**src/rtl/bitsim_mac_pkg.sv**
```systemverilog
// bitsim_mac_pkg: FSM state type and width helpers shared by the
// bit-serial ("vertical") MAC unit and its column-term datapath.
package bitsim_mac_pkg;

   typedef enum logic [1:0] {
      ST_IDLE  = 2'd0,
      ST_RUN   = 2'd1,
      ST_DRAIN = 2'd2,
      ST_DONE  = 2'd3
   } mac_state_e;

   // Select field: index within a group plus one "pick zero" bit.
   function automatic int sel_width(input int group_size);
      return $clog2(group_size) + 1;
   endfunction

   // Signed sum of one group of activations.
   function automatic int sum_width(input int group_size, input int data_width);
      return $clog2(group_size) + data_width;
   endfunction

   // One group term; sum_act - psum needs one bit more than a group sum.
   function automatic int term_width(input int group_size, input int data_width);
      return sum_width(group_size, data_width) + 1;
   endfunction

endpackage

```
**src/rtl/mac_vert_col_term.sv**
```systemverilog
// mac_vert_col_term: combinational term of one weight bit-column.
// Per group it sums the selected activations (or the complement
// difference), adds groups into T, negates T on the sign column, shifts it
// by the column index, and adds the sum_act * mul_const correction term.
module mac_vert_col_term
   import bitsim_mac_pkg::*;
#(
   parameter int DATA_WIDTH = 8,
   parameter int VEC_LENGTH = 16,
   parameter int GROUP_SIZE = 8,
   parameter int W_BITS     = 8,
   parameter int ACC_WIDTH  = 24
) (
   input  logic [VEC_LENGTH*DATA_WIDTH-1:0]                                      act,
   input  logic [(VEC_LENGTH/GROUP_SIZE)*sum_width(GROUP_SIZE, DATA_WIDTH)-1:0] sum_act,
   input  logic [(VEC_LENGTH/2)*sel_width(GROUP_SIZE)-1:0]                       act_sel,
   input  logic [VEC_LENGTH/GROUP_SIZE-1:0]                                      is_skip_zero,
   input  logic [2:0]                                                            mul_const,
   input  logic                                                                  is_shift_mul,
   input  logic [$clog2(W_BITS)-1:0]                                             col_cnt,
   output logic [ACC_WIDTH-1:0]                                                  term
);

   localparam int NG     = VEC_LENGTH / GROUP_SIZE;
   localparam int HALF   = GROUP_SIZE / 2;
   localparam int SEL_W  = sel_width(GROUP_SIZE);
   localparam int SUM_W  = sum_width(GROUP_SIZE, DATA_WIDTH);
   localparam int TERM_W = term_width(GROUP_SIZE, DATA_WIDTH);
   localparam int CNT_W  = $clog2(W_BITS);

   logic [SEL_W-1:0]            sel;
   logic signed [DATA_WIDTH-1:0] a_s;
   logic signed [SUM_W-1:0]     sa_s;
   logic signed [TERM_W-1:0]    psum;
   logic signed [TERM_W-1:0]    grp;
   logic signed [ACC_WIDTH-1:0] t_sum;
   logic signed [ACC_WIDTH-1:0] s_all;
   logic signed [ACC_WIDTH-1:0] m_term;

   // Build the column term; all wide arithmetic wraps at ACC_WIDTH.
   always_comb begin
      sel    = '0;
      a_s    = '0;
      sa_s   = '0;
      psum   = '0;
      grp    = '0;
      t_sum  = '0;
      s_all  = '0;
      m_term = '0;
      for (int g = 0; g < NG; g++) begin
         psum = '0;
         for (int k = 0; k < HALF; k++) begin
            sel = act_sel[(g*HALF + k)*SEL_W +: SEL_W];
            // Select values at or above GROUP_SIZE contribute zero.
            if (int'(sel) < GROUP_SIZE) begin
               a_s  = act[(g*GROUP_SIZE + int'(sel[SEL_W-2:0]))*DATA_WIDTH +: DATA_WIDTH];
               psum = psum + TERM_W'(a_s);
            end
         end
         sa_s  = sum_act[g*SUM_W +: SUM_W];
         grp   = is_skip_zero[g] ? psum : (TERM_W'(sa_s) - psum);
         t_sum = t_sum + ACC_WIDTH'(grp);
         s_all = s_all + ACC_WIDTH'(sa_s);
      end
      // The top weight column carries negative (two's complement) weight.
      if (col_cnt == CNT_W'(W_BITS-1)) begin
         t_sum = -t_sum;
      end
      t_sum  = t_sum << col_cnt;
      m_term = s_all * $signed({{(ACC_WIDTH-3){1'b0}}, mul_const});
      if (is_shift_mul) begin
         m_term = m_term <<< 3;
      end
      term = t_sum + m_term;
   end

endmodule

```
**src/rtl/mac_unit_vert_seq.sv**
```systemverilog
// mac_unit_vert_seq: bit-serial MAC. A job latches activations, then one
// column beat per weight bit adds its term through a 2-stage pipeline
// (term register, then accumulator). Optional build macro
// MAC_VERT_SEQ_SAT_EN clamps the non-pooled result instead of truncating.
//
// Handshakes: a transfer happens on a rising clk edge where valid and ready
// are both 1. in_ready is 1 only in IDLE, col_ready only in RUN, out_valid
// only in DONE; valid on the other side is ignored while ready is 0, and the
// result stays stable while out_valid is 1 and out_ready is 0.
module mac_unit_vert_seq
   import bitsim_mac_pkg::*;
#(
   parameter int DATA_WIDTH   = 8,
   parameter int VEC_LENGTH   = 16,
   parameter int GROUP_SIZE   = 8,
   parameter int W_BITS       = 8,
   parameter int ACC_WIDTH    = 24,
   parameter int RESULT_WIDTH = 16
) (
   input  logic                                                                  clk,
   input  logic                                                                  reset,
   input  logic                                                                  in_valid,
   output logic                                                                  in_ready,
   input  logic [VEC_LENGTH*DATA_WIDTH-1:0]                                      act,
   input  logic [(VEC_LENGTH/GROUP_SIZE)*sum_width(GROUP_SIZE, DATA_WIDTH)-1:0] sum_act,
   input  logic                                                                  load_accum,
   input  logic                                                                  is_pooling,
   input  logic [RESULT_WIDTH-1:0]                                               result_prev,
   input  logic                                                                  col_valid,
   output logic                                                                  col_ready,
   input  logic [(VEC_LENGTH/2)*sel_width(GROUP_SIZE)-1:0]                       act_sel,
   input  logic [VEC_LENGTH/GROUP_SIZE-1:0]                                      is_skip_zero,
   input  logic [2:0]                                                            mul_const,
   input  logic                                                                  is_shift_mul,
   output logic                                                                  out_valid,
   input  logic                                                                  out_ready,
   output logic [RESULT_WIDTH-1:0]                                               result
);

   localparam int NG    = VEC_LENGTH / GROUP_SIZE;
   localparam int SUM_W = sum_width(GROUP_SIZE, DATA_WIDTH);
   localparam int CNT_W = $clog2(W_BITS);

   mac_state_e                      state_q, state_d;
   logic [CNT_W-1:0]                col_cnt_q, col_cnt_d;
   logic                            drain_q, drain_d;
   logic signed [ACC_WIDTH-1:0]     term_q, term_d;
   logic signed [ACC_WIDTH-1:0]     accum_q, accum_d;
   logic [VEC_LENGTH*DATA_WIDTH-1:0] act_q, act_d;
   logic [NG*SUM_W-1:0]             sum_act_q, sum_act_d;
   logic                            pool_q, pool_d;
   logic signed [RESULT_WIDTH-1:0]  prev_q, prev_d;
   logic signed [RESULT_WIDTH-1:0]  result_q, result_d;
   logic                            in_ready_q, in_ready_d;
   logic                            col_ready_q, col_ready_d;
   logic                            out_valid_q, out_valid_d;
   logic [ACC_WIDTH-1:0]            col_term;
   logic signed [RESULT_WIDTH-1:0]  res_base;

   mac_vert_col_term #(
      .DATA_WIDTH (DATA_WIDTH),
      .VEC_LENGTH (VEC_LENGTH),
      .GROUP_SIZE (GROUP_SIZE),
      .W_BITS     (W_BITS),
      .ACC_WIDTH  (ACC_WIDTH)
   ) u_col_term (
      .act          (act_q),
      .sum_act      (sum_act_q),
      .act_sel      (act_sel),
      .is_skip_zero (is_skip_zero),
      .mul_const    (mul_const),
      .is_shift_mul (is_shift_mul),
      .col_cnt      (col_cnt_q),
      .term         (col_term)
   );

`ifdef MAC_VERT_SEQ_SAT_EN
   localparam logic signed [RESULT_WIDTH-1:0] RES_MAX_R = {1'b0, {(RESULT_WIDTH-1){1'b1}}};
   localparam logic signed [RESULT_WIDTH-1:0] RES_MIN_R = {1'b1, {(RESULT_WIDTH-1){1'b0}}};
   localparam logic signed [ACC_WIDTH-1:0]    RES_MAX_A = ACC_WIDTH'(RES_MAX_R);
   localparam logic signed [ACC_WIDTH-1:0]    RES_MIN_A = ~RES_MAX_A;

   // Clamp the accumulator into the signed result range.
   always_comb begin
      if (accum_q > RES_MAX_A) begin
         res_base = RES_MAX_R;
      end else if (accum_q < RES_MIN_A) begin
         res_base = RES_MIN_R;
      end else begin
         res_base = accum_q[RESULT_WIDTH-1:0];
      end
   end
`else
   // Wrap the accumulator to the low result bits.
   always_comb begin
      res_base = accum_q[RESULT_WIDTH-1:0];
   end
`endif

   // Next-state, pipeline and accumulator logic.
   always_comb begin
      state_d   = state_q;
      col_cnt_d = col_cnt_q;
      drain_d   = drain_q;
      term_d    = term_q;
      accum_d   = accum_q;
      act_d     = act_q;
      sum_act_d = sum_act_q;
      pool_d    = pool_q;
      prev_d    = prev_q;
      result_d  = result_q;
      unique case (state_q)
         ST_IDLE: begin
            if (in_valid) begin
               act_d     = act;
               sum_act_d = sum_act;
               pool_d    = is_pooling;
               prev_d    = result_prev;
               accum_d   = load_accum ? ACC_WIDTH'($signed(result_prev)) : '0;
               term_d    = '0;
               col_cnt_d = '0;
               state_d   = ST_RUN;
            end
         end
         ST_RUN: begin
            // Pipeline only advances on a beat; a gap holds everything.
            if (col_valid) begin
               accum_d   = accum_q + term_q;
               term_d    = col_term;
               col_cnt_d = col_cnt_q + 1'b1;
               if (col_cnt_q == CNT_W'(W_BITS-1)) begin
                  col_cnt_d = '0;
                  drain_d   = 1'b0;
                  state_d   = ST_DRAIN;
               end
            end
         end
         ST_DRAIN: begin
            // First cycle flushes the last term, second captures the result.
            if (!drain_q) begin
               accum_d = accum_q + term_q;
               term_d  = '0;
               drain_d = 1'b1;
            end else begin
               result_d = (pool_q && (prev_q > res_base)) ? prev_q : res_base;
               state_d  = ST_DONE;
            end
         end
         ST_DONE: begin
            if (out_ready) begin
               state_d = ST_IDLE;
            end
         end
         default: state_d = ST_IDLE;
      endcase
      in_ready_d  = (state_d == ST_IDLE);
      col_ready_d = (state_d == ST_RUN);
      out_valid_d = (state_d == ST_DONE);
   end

   // State, datapath and registered handshake outputs.
   always_ff @(posedge clk or negedge reset) begin
      if (!reset) begin
         state_q     <= ST_IDLE;
         col_cnt_q   <= '0;
         drain_q     <= 1'b0;
         term_q      <= '0;
         accum_q     <= '0;
         act_q       <= '0;
         sum_act_q   <= '0;
         pool_q      <= 1'b0;
         prev_q      <= '0;
         result_q    <= '0;
         in_ready_q  <= 1'b1;
         col_ready_q <= 1'b0;
         out_valid_q <= 1'b0;
      end else begin
         state_q     <= state_d;
         col_cnt_q   <= col_cnt_d;
         drain_q     <= drain_d;
         term_q      <= term_d;
         accum_q     <= accum_d;
         act_q       <= act_d;
         sum_act_q   <= sum_act_d;
         pool_q      <= pool_d;
         prev_q      <= prev_d;
         result_q    <= result_d;
         in_ready_q  <= in_ready_d;
         col_ready_q <= col_ready_d;
         out_valid_q <= out_valid_d;
      end
   end

   assign in_ready  = in_ready_q;
   assign col_ready = col_ready_q;
   assign out_valid = out_valid_q;
   assign result    = result_q;

endmodule

```
**config.mk**
```make
export PLATFORM = ihp-sg13g2
export DESIGN_NAME = mac_unit_vert_seq
export DESIGN_NICKNAME = d
export VERILOG_FILES = /design/src/rtl/bitsim_mac_pkg.sv /design/src/rtl/mac_vert_col_term.sv /design/src/rtl/mac_unit_vert_seq.sv
export SDC_FILE = /design/constraint.sdc
export NUM_CORES = 1
export LEC_CHECK = 0
export ABC_AREA = 1
export BUFFER_PORTS_ARGS = -buffer_cell sg13g2_buf_1
export CORE_ASPECT_RATIO = 0.75
export CORE_MARGIN = 35
export CORE_UTILIZATION = 63
export DETAILED_ROUTE_END_ITERATION = 8
export GPL_TIMING_DRIVEN = 0
export PLACE_DENSITY = 0.84
export SLEW_MARGIN = 0
export SYNTH_ARGS = -nofsm -noshare
export SYNTH_HDL_FRONTEND = slang
export SYNTH_SLANG_ARGS = --single-unit
```
**constraint.sdc**
```tcl
create_clock -name clk -period 6.96 [get_ports clk]
set_input_delay 2.088 -clock clk [delete_from_list [all_inputs] [get_ports clk]]
set_output_delay 2.088 -clock clk [all_outputs]
set_load 0.05 [all_outputs]
```
==> summary.md, run 1 <==
| Metric | Value |
|---|---|
| Arrival time of the worst setup path | 7.01 ns |
| Final layout net count | 4376 |
| Crit path capture | term_q[15]$_DFFE_PN0P_ |
| Launch point of the worst reg-to-reg path | act_q[41]$_DFFE_PN0P_ |
| Count of inserted antenna diode cells | 0 |
| Number of max-cap violations | 0 |
| Unique cell type count in the Yosys netlist | 34 |
| Slowest library cell on the worst path | sg13g2_nor2b_2 |
| Top post-synthesis cells by area | sg13g2_dfrbpq_1 26%, sg13g2_nand2_1 14%, sg13g2_o21ai_1 10% |
| Metal2 WL | 50900 um |
| Bufs and invs on worst path | 11 |
| Most common cell after layout, fill and taps aside | sg13g2_nand2_1 |
| Final Cycle Share | 98.7% |
| Maximum number of pins on one net before global-route repair | 9 |
| Clock insertion delay at the later pin of the skew report | 0.26 ns |
| Place WS | -0.317 ns |
| Overflow left after global routing | 0 |
| Clock tree from TritonCTS | built |
| Clock period minus final worst setup slack | 6.87 ns |
| Wire length of the first global-routing pass | 166000 um |
| Worst setup skew after layout | 0.0118 ns |
| Portion of the post-synthesis area used by sequential elements | 26.5% |
| Synthesized Nets | 3843 |
| Mean instance size in the synthesized netlist | 11.4 um^2 |
| Kind of start point of the critical path | primary input |
| Worst-Margin Slew | 0.345 ns |
| Maximum fanout along the worst path | 8 |
| # clock sinks | 224 |
| Register bit total from synthesis | 224 |
| Static leakage | 1.39 uW |
| Outcome | finished clean |
| Category of the critical setup timing path | primary input to flop |
| Routed via count | 26300 |
| Clock slew at reported path FFs | 0.02 ns |
| Die outline height | 292 um |
| Cell family contributing the most delay on the critical path | simple AND/OR/NAND/NOR gates |
| Drt first pass iters | 5 |
| Die extent in x | 366 um |
| Boundary Pins | 230 |
| Number of warnings printed during yosys synthesis | 1 |
| Clock buffer count from CTS | 33 |
| Main synth FF type | sg13g2_dfrbpq_1 |
| Cell Pwr Density | 241 nW/um^2 |
| Relative slew margins | 86.2% |
| Metal3 Wirelength | 54600 um |
| Worst r2r path cells | 58 |
| Highest-count cells in the layout ignoring fill and taps | 760 x sg13g2_nand2_1, 616 x sg13g2_buf_1, 457 x sg13g2_o21ai_1, 363 x sg13g2_nand3_1, 336 x sg13g2_a21oi_1 |
| Tapcell count | 0 |
| Pins over their fanout limit | 0 |
| Min-delay worst type | flop to flop |
| Overall fraction of global-route tracks in use | 13.0% |
| Fraction of layout cells with a size suffix above 1 | 12.4% |
| Number of instances in the synthesized netlist | 3632 |
| Final setup fails | 0 |
| Deepest level of the CTS H-tree | 2 |
| Core region area | 64900 um^2 |
| Buffer type at the clock tree root | sg13g2_buf_16 |
| CTS max path bufs | 3 |
| Total negative slack | 0 ns |
| Overall die area | 107000 um^2 |
| Setup slack of the most critical reg-to-reg path | 1.85 ns |
| Wire length after detailed routing | 115000 um |
| Cell Area, Synth | 41500 um^2 |
| Number of routed nets with antenna violations | 0 |
| Initial DRC count | 1770 |
| Number of slew-limit violations in the final report | 0 |
| Metal4 wirelength from detailed routing | 7640 um |
| Crit Reg-Reg Endpoint | term_q[15]$_DFFE_PN0P_ |
| Number of filler instances in the final layout | 3282 |
| Antenna violations before repair | 0 |
| WP data required | 7.10 ns |
| Worst ir drop on vdd | 16100 uV |
| RSZ-0062 raised after global routing | true |
| Final Power | 11400 uW |
| Hold buffers post-CTS | 0 |
| Most prevalent standard cell on the critical path | sg13g2_nand2_2 |
| PnR worst setup slack | 0.0886 ns |
| Wirelength per Cell | 27.6 um |
| Path length in cells of the critical path | 61 |
| Number of endpoints with negative hold slack in the final report | 0 |
| Hold Slack | 0.292 ns |
| Number of DRC violations after detailed routing | 0 |
| Post-synthesis cell type with the largest combined area | sg13g2_dfrbpq_1 |
| Layout-stage area growth over the synthesis result | 13.9% |
| Final weighted congestion in routability-driven placement | 0.520 |
| HPWL Detailed | 93400 um |
| Worst setup EP type | flop |
| Initial Utilization | 63.9% |
| Number of standard-cell rows in the floorplan | 58 |
| Vias in the first global route | 24700 |
| DR vias/cell | 6.32 |
| Achievable Freq | 146 MHz |
| Port Buffers | 197 |
| Start point of the critical path | act_sel[2] |
| Area share of the largest cell type after synthesis | 26.5% |
| Crit path largest cell delay | 0.18 ns |
[worst min-delay path by stage]
stage | start | endpoint | cells past startpoint
detailed placement | result[10]$_DFFE_PN0P_ | result[10]$_DFFE_PN0P_ | 2
finish | result[5]$_DFFE_PN0P_ | result[5]$_DFFE_PN0P_ | 2
global route | result[13]$_DFFE_PN0P_ | result[13]$_DFFE_PN0P_ | 2
floorplan | term_q[0]$_DFFE_PN0P_ | term_q[0]$_DFFE_PN0P_ | 2
CTS | result[8]$_DFFE_PN0P_ | result[8]$_DFFE_PN0P_ | 2
global placement | result[13]$_DFFE_PN0P_ | result[13]$_DFFE_PN0P_ | 2
[worst min-delay path, stage by stage, from the launching register on]
cell and delay, ns:
sg13g2_dfrbpq_1 0.17, sg13g2_inv_1 0.04, sg13g2_o21ai_1 0.05
[state kept, by name, indices dropped and copies added (netlist names), 2 cells and up]
| register | count |
|---|---|
| sum_act_q | 22 |
| accum_q | 16 |
| state_q | 2 |
| term_q | 16 |
| col_cnt_q | 3 |
| prev_q | 16 |
| result | 16 |
| act_q | 128 |
[report_power, final]
group          internal [uW]  switching, uW  total [uW]
Clock                    690            400        1090
Sequential              2630            214        2850
Combinational           2810           4620        7440
[cells in the mapped netlist, types with 30 or more instances]
library cell and n:
sg13g2_nand2_2 225, sg13g2_dfrbpq_1 224, sg13g2_a21o_1 86, sg13g2_buf_2 39, sg13g2_nand2_1 804, sg13g2_nand3_1 363
sg13g2_xor2_1 38, sg13g2_a22oi_1 39, sg13g2_nor2_1 148, sg13g2_o21ai_1 457, sg13g2_xnor2_1 80, sg13g2_buf_1 164
sg13g2_nor2b_1 30, sg13g2_a21oi_1 342, sg13g2_nand2b_1 50, sg13g2_mux2_1 48, sg13g2_inv_1 335
[logic make-up (layout without fill, tap and decap cells)]
logic type	count (synthesis)	count (layout)	synth area share [%]
flops	224	224	26.5
simple gates	1689	1689	34.0
xor+xnor	118	118	4.13
mux	48	48	2.10
buf+inv	614	1145	11.6
compound gates	939	939	21.7
[metal layers]
metal	share of wire [%]	up-vias	global-route usage, %
Metal5	1.4	-	0.479
Metal3	48	1325	23.4
Metal2	44	11800	28.2
Metal1	-	13100	-
Metal4	6.7	110	0.447
[layout make-up]
class / count / area, um^2 / share of cell area [%]
clock buffers: 33 / 1500 / 3.17
flip-flops and latches: 224 / 11000 / 23.2
plain buffers: 255 / 2760 / 5.84
multi-input cells: 2794 / 25900 / 54.9
repair buffers: 498 / 3980 / 8.43
inverters: 359 / 2100 / 4.44
[per-stage QoR]
stage	area [um^2]	std cells	utilization (%)
final	47200	4163	72.8
after global routing	47200	4163	72.8
after CTS	45800	4057	70.6
after detailed placement	44300	4024	68.2
after global placement	42900	3829	66.1
after floorplan	41500	3632	-
[timing repair]
item	in CTS	in global routing
endpoints found under the setup margin	1	6
pin swaps	0	122
setup buffers	0	106
resized for setup	2	136
Note: power is estimated with default switching activity, not from simulation.
==> inputs of run 2 (changes only) <==
- HOLD_SLACK_MARGIN: default -> 0.06
- PLACE_DENSITY: 0.84 -> 0.95
==> run 2 against run 1 <==
Net effect: register-to-register slack worse by 0.14 ns; first-iteration DRC count rose by 26%; routed wire length up 0.90%; clock power is essentially flat; cell count is 0.22% lower; total power is 0.67% lower; sequential power barely moved; die area is the same; non-clock buffer count decreased by 9; critical path depth decreased by 6; sequential share of layout area grew 0.13 points; critical endpoint unchanged.
==> summary.md, run 2 (synthesis results as in run 1) <==
| Metric | Value |
|---|---|
| Outcome | finished clean |
| Achievable Freq | 144 MHz (-0.80%) |
| Number of standard-cell rows in the floorplan | 58 (unchanged) |
| Wire length after detailed routing | 116000 um (+0.90%) |
| Layout-stage area growth over the synthesis result | 13.3% |
| Pins over their fanout limit | 0 (unchanged) |
| Largest registers | act_q (128), sum_act_q (22) |
| Vias in the first global route | 24600 (-0.32%) |
| Number of slew-limit violations in the final report | 0 (unchanged) |
| Final setup fails | 0 (unchanged) |
| Uppermost metal layer occupied by signal nets | Metal5 |
| Category of the critical setup timing path | primary input to flop |
| Most common cell after layout, fill and taps aside | sg13g2_nand2_1 |
| Count of inserted antenna diode cells | 0 (unchanged) |
| Maximum number of pins on one net before global-route repair | 11 (+2) |
| Min-delay worst type | flop to flop |
| Port Buffers | 197 (unchanged) |
| Slowest library cell on the worst path | sg13g2_xnor2_1 |
| Worst setup EP type | flop |
| Die extent in x | 366 um (unchanged) |
| Number of DRC violations after detailed routing | 0 (unchanged) |
| Clock slew at reported path FFs | 0.02 ns (about the same) |
| Drt first pass iters | 5 (unchanged) |
| Deepest level of the CTS H-tree | 2 (unchanged) |
| Final layout net count | 4367 (-0.21%) |
| Place WS | -0.452 ns (-0.135 ns) |
| Cell family contributing the most delay on the critical path | simple AND/OR/NAND/NOR gates |
| HPWL Detailed | 93600 um (+0.17%) |
| Routed via count | 27200 (+3.4%) |
| Placed insts | 4024 (unchanged) |
| Clock buffer count from CTS | 33 (unchanged) |
| Kind of start point of the critical path | primary input |
| Worst ir drop on vdd | 9590 uV (-40%) |
| Buffer type at the clock tree root | sg13g2_buf_16 |
| Initial Utilization | 63.9% (unchanged) |
| Highest-count cells in the layout ignoring fill and taps | 766 x sg13g2_nand2_1, 612 x sg13g2_buf_1, 457 x sg13g2_o21ai_1, 363 x sg13g2_nand3_1, 336 x sg13g2_a21oi_1 |
| Metal4 wirelength from detailed routing | 11400 um (+50%) |
| CTS max path bufs | 3 (unchanged) |
| Cell Pwr Density | 240 nW/um^2 (-0.12%) |
| Boundary Pins | 230 (unchanged) |
| Final Cycle Share | 99.5% (+0.79 points) |
| Hold Slack | 0.295 ns (+0.00291 ns) |
| Number of flip-flops under the largest register name | 128 (unchanged) |
| Clock insertion delay at the later pin of the skew report | 0.26 ns (about the same) |
| PnR worst setup slack | 0.0333 ns (-0.0553 ns) |
| Number of max-cap violations | 0 (unchanged) |
| Initial DRC count | 2222 (+26%) |
| Die outline height | 292 um (unchanged) |
| Bufs and invs on worst path | 7 (-4) |
| WP data required | 7.11 ns (about the same) |
| Maximum fanout along the worst path | 8 (unchanged) |
| DR vias/cell | 6.55 (+3.6%) |
| Most prevalent standard cell on the critical path | sg13g2_nand2_2 |
| Overall fraction of global-route tracks in use | 13.2% (+0.17 points) |
| Clock tree from TritonCTS | built |
| Core region area | 64900 um^2 (unchanged) |
| Tapcell count | 0 (unchanged) |
| Antenna violations before repair | 0 (unchanged) |
| Crit path largest cell delay | 0.19 ns (about the same) |
| Relative slew margins | 84.3% (-1.9 points) |
| Static leakage | 1.45 uW (+4.2%) |
| RSZ-0062 raised after global routing | true |
| Worst setup skew after layout | 0.0145 ns (+0.00273 ns) |
| Largest register by flop count | act_q |
| Arrival time of the worst setup path | 7.07 ns (+0.06 ns) |
| Metal3 Wirelength | 51100 um (-6.5%) |
| Wirelength per Cell | 27.9 um (+1.1%) |
| Metal2 WL | 51700 um (+1.6%) |
| Fraction of layout cells with a size suffix above 1 | 12.1% (-0.29 points) |
| Overflow left after global routing | 0 (unchanged) |
| Final weighted congestion in routability-driven placement | 0.535 (+2.9%) |
| Hold buffers post-CTS | 0 (unchanged) |
| Number of routed nets with antenna violations | 0 (unchanged) |
| Clock period minus final worst setup slack | 6.93 ns (+0.0553 ns) |
| # clock sinks | 224 (unchanged) |
| Overall die area | 107000 um^2 (unchanged) |
| Wire length of the first global-routing pass | 168000 um (+1.5%) |
| Number of endpoints with negative hold slack in the final report | 0 (unchanged) |
| Worst-Margin Slew | 0.393 ns (+0.0478 ns) |
| Post-route non-filler standard cell count | 4154 (-0.22%) |
[run 2: metal layers]
metal	GRT usage (%)	up-vias
Metal1	-	13100
Metal2	30.3	12100
Metal3	21.9	1883
Metal4	1.12	123
Metal5	0.354	-
[run 2: layout make-up]
cell class	instances	area (um^2)
Clock buffer	33	1500
Timing Repair Buffer	492	3810
Sequential cell	224	11000
Inverter	359	2080
Buffer	252	2720
Fill cell	3065	17900
Multi-Input combinational cell	2794	25900
[run 2: metrics by stage]
stage,TNS [ns],util (%),total power [uW],instance area (um^2)
3_3_place_gp,-135.56,66.1,9320,42900
3_5_place_dp,-1.47,68.2,9620,44300
2_1_floorplan,0,-,8170,41500
4_1_cts,0,70.6,10700,45800
6_report,0,72.4,11300,47000
5_1_grt,-0.958,72.4,12100,47000
[run 2: final timing paths]
check                                             from                      to  slack (ns)  depth (start not counted)
min in group asynchronous                        reset  act_q[122]$_DFFE_PN0P_        2.52                          3
max in group asynchronous                        reset   term_q[0]$_DFFE_PN0P_        3.56                          6
worst min register to register  result[13]$_DFFE_PN0P_  result[13]$_DFFE_PN0P_        0.30                          2
worst max register to register   act_q[41]$_DFFE_PN0P_  term_q[15]$_DFFE_PN0P_        1.71                         52
worst min-delay path            result[13]$_DFFE_PN0P_  result[13]$_DFFE_PN0P_        0.30                          2
worst max-delay path                        act_sel[6]  term_q[15]$_DFFE_PN0P_        0.03                         55
[run 2: power by group]
group | switching (uW) | internal [uW]
logic | 4580 | 2770
registers | 222 | 2630
clock network | 405 | 690
total | 5200 | 6090
[run 2: timing repair]
item                                    CTS  global route
setup buffers                             1            98
pin swaps                                 1           102
endpoints found under the setup margin    3             6
hold endpoints to repair                  0             0
resized for setup                         3           114
[run 2: worst reg2reg max path, delay by kind of cell, from the launching register on]
family          cells  stage delay, ns
buf+inv             6            0.54
flops               1            0.22
compound gates      7            0.67
simple gates       36            3.22
xor+xnor            3            0.50
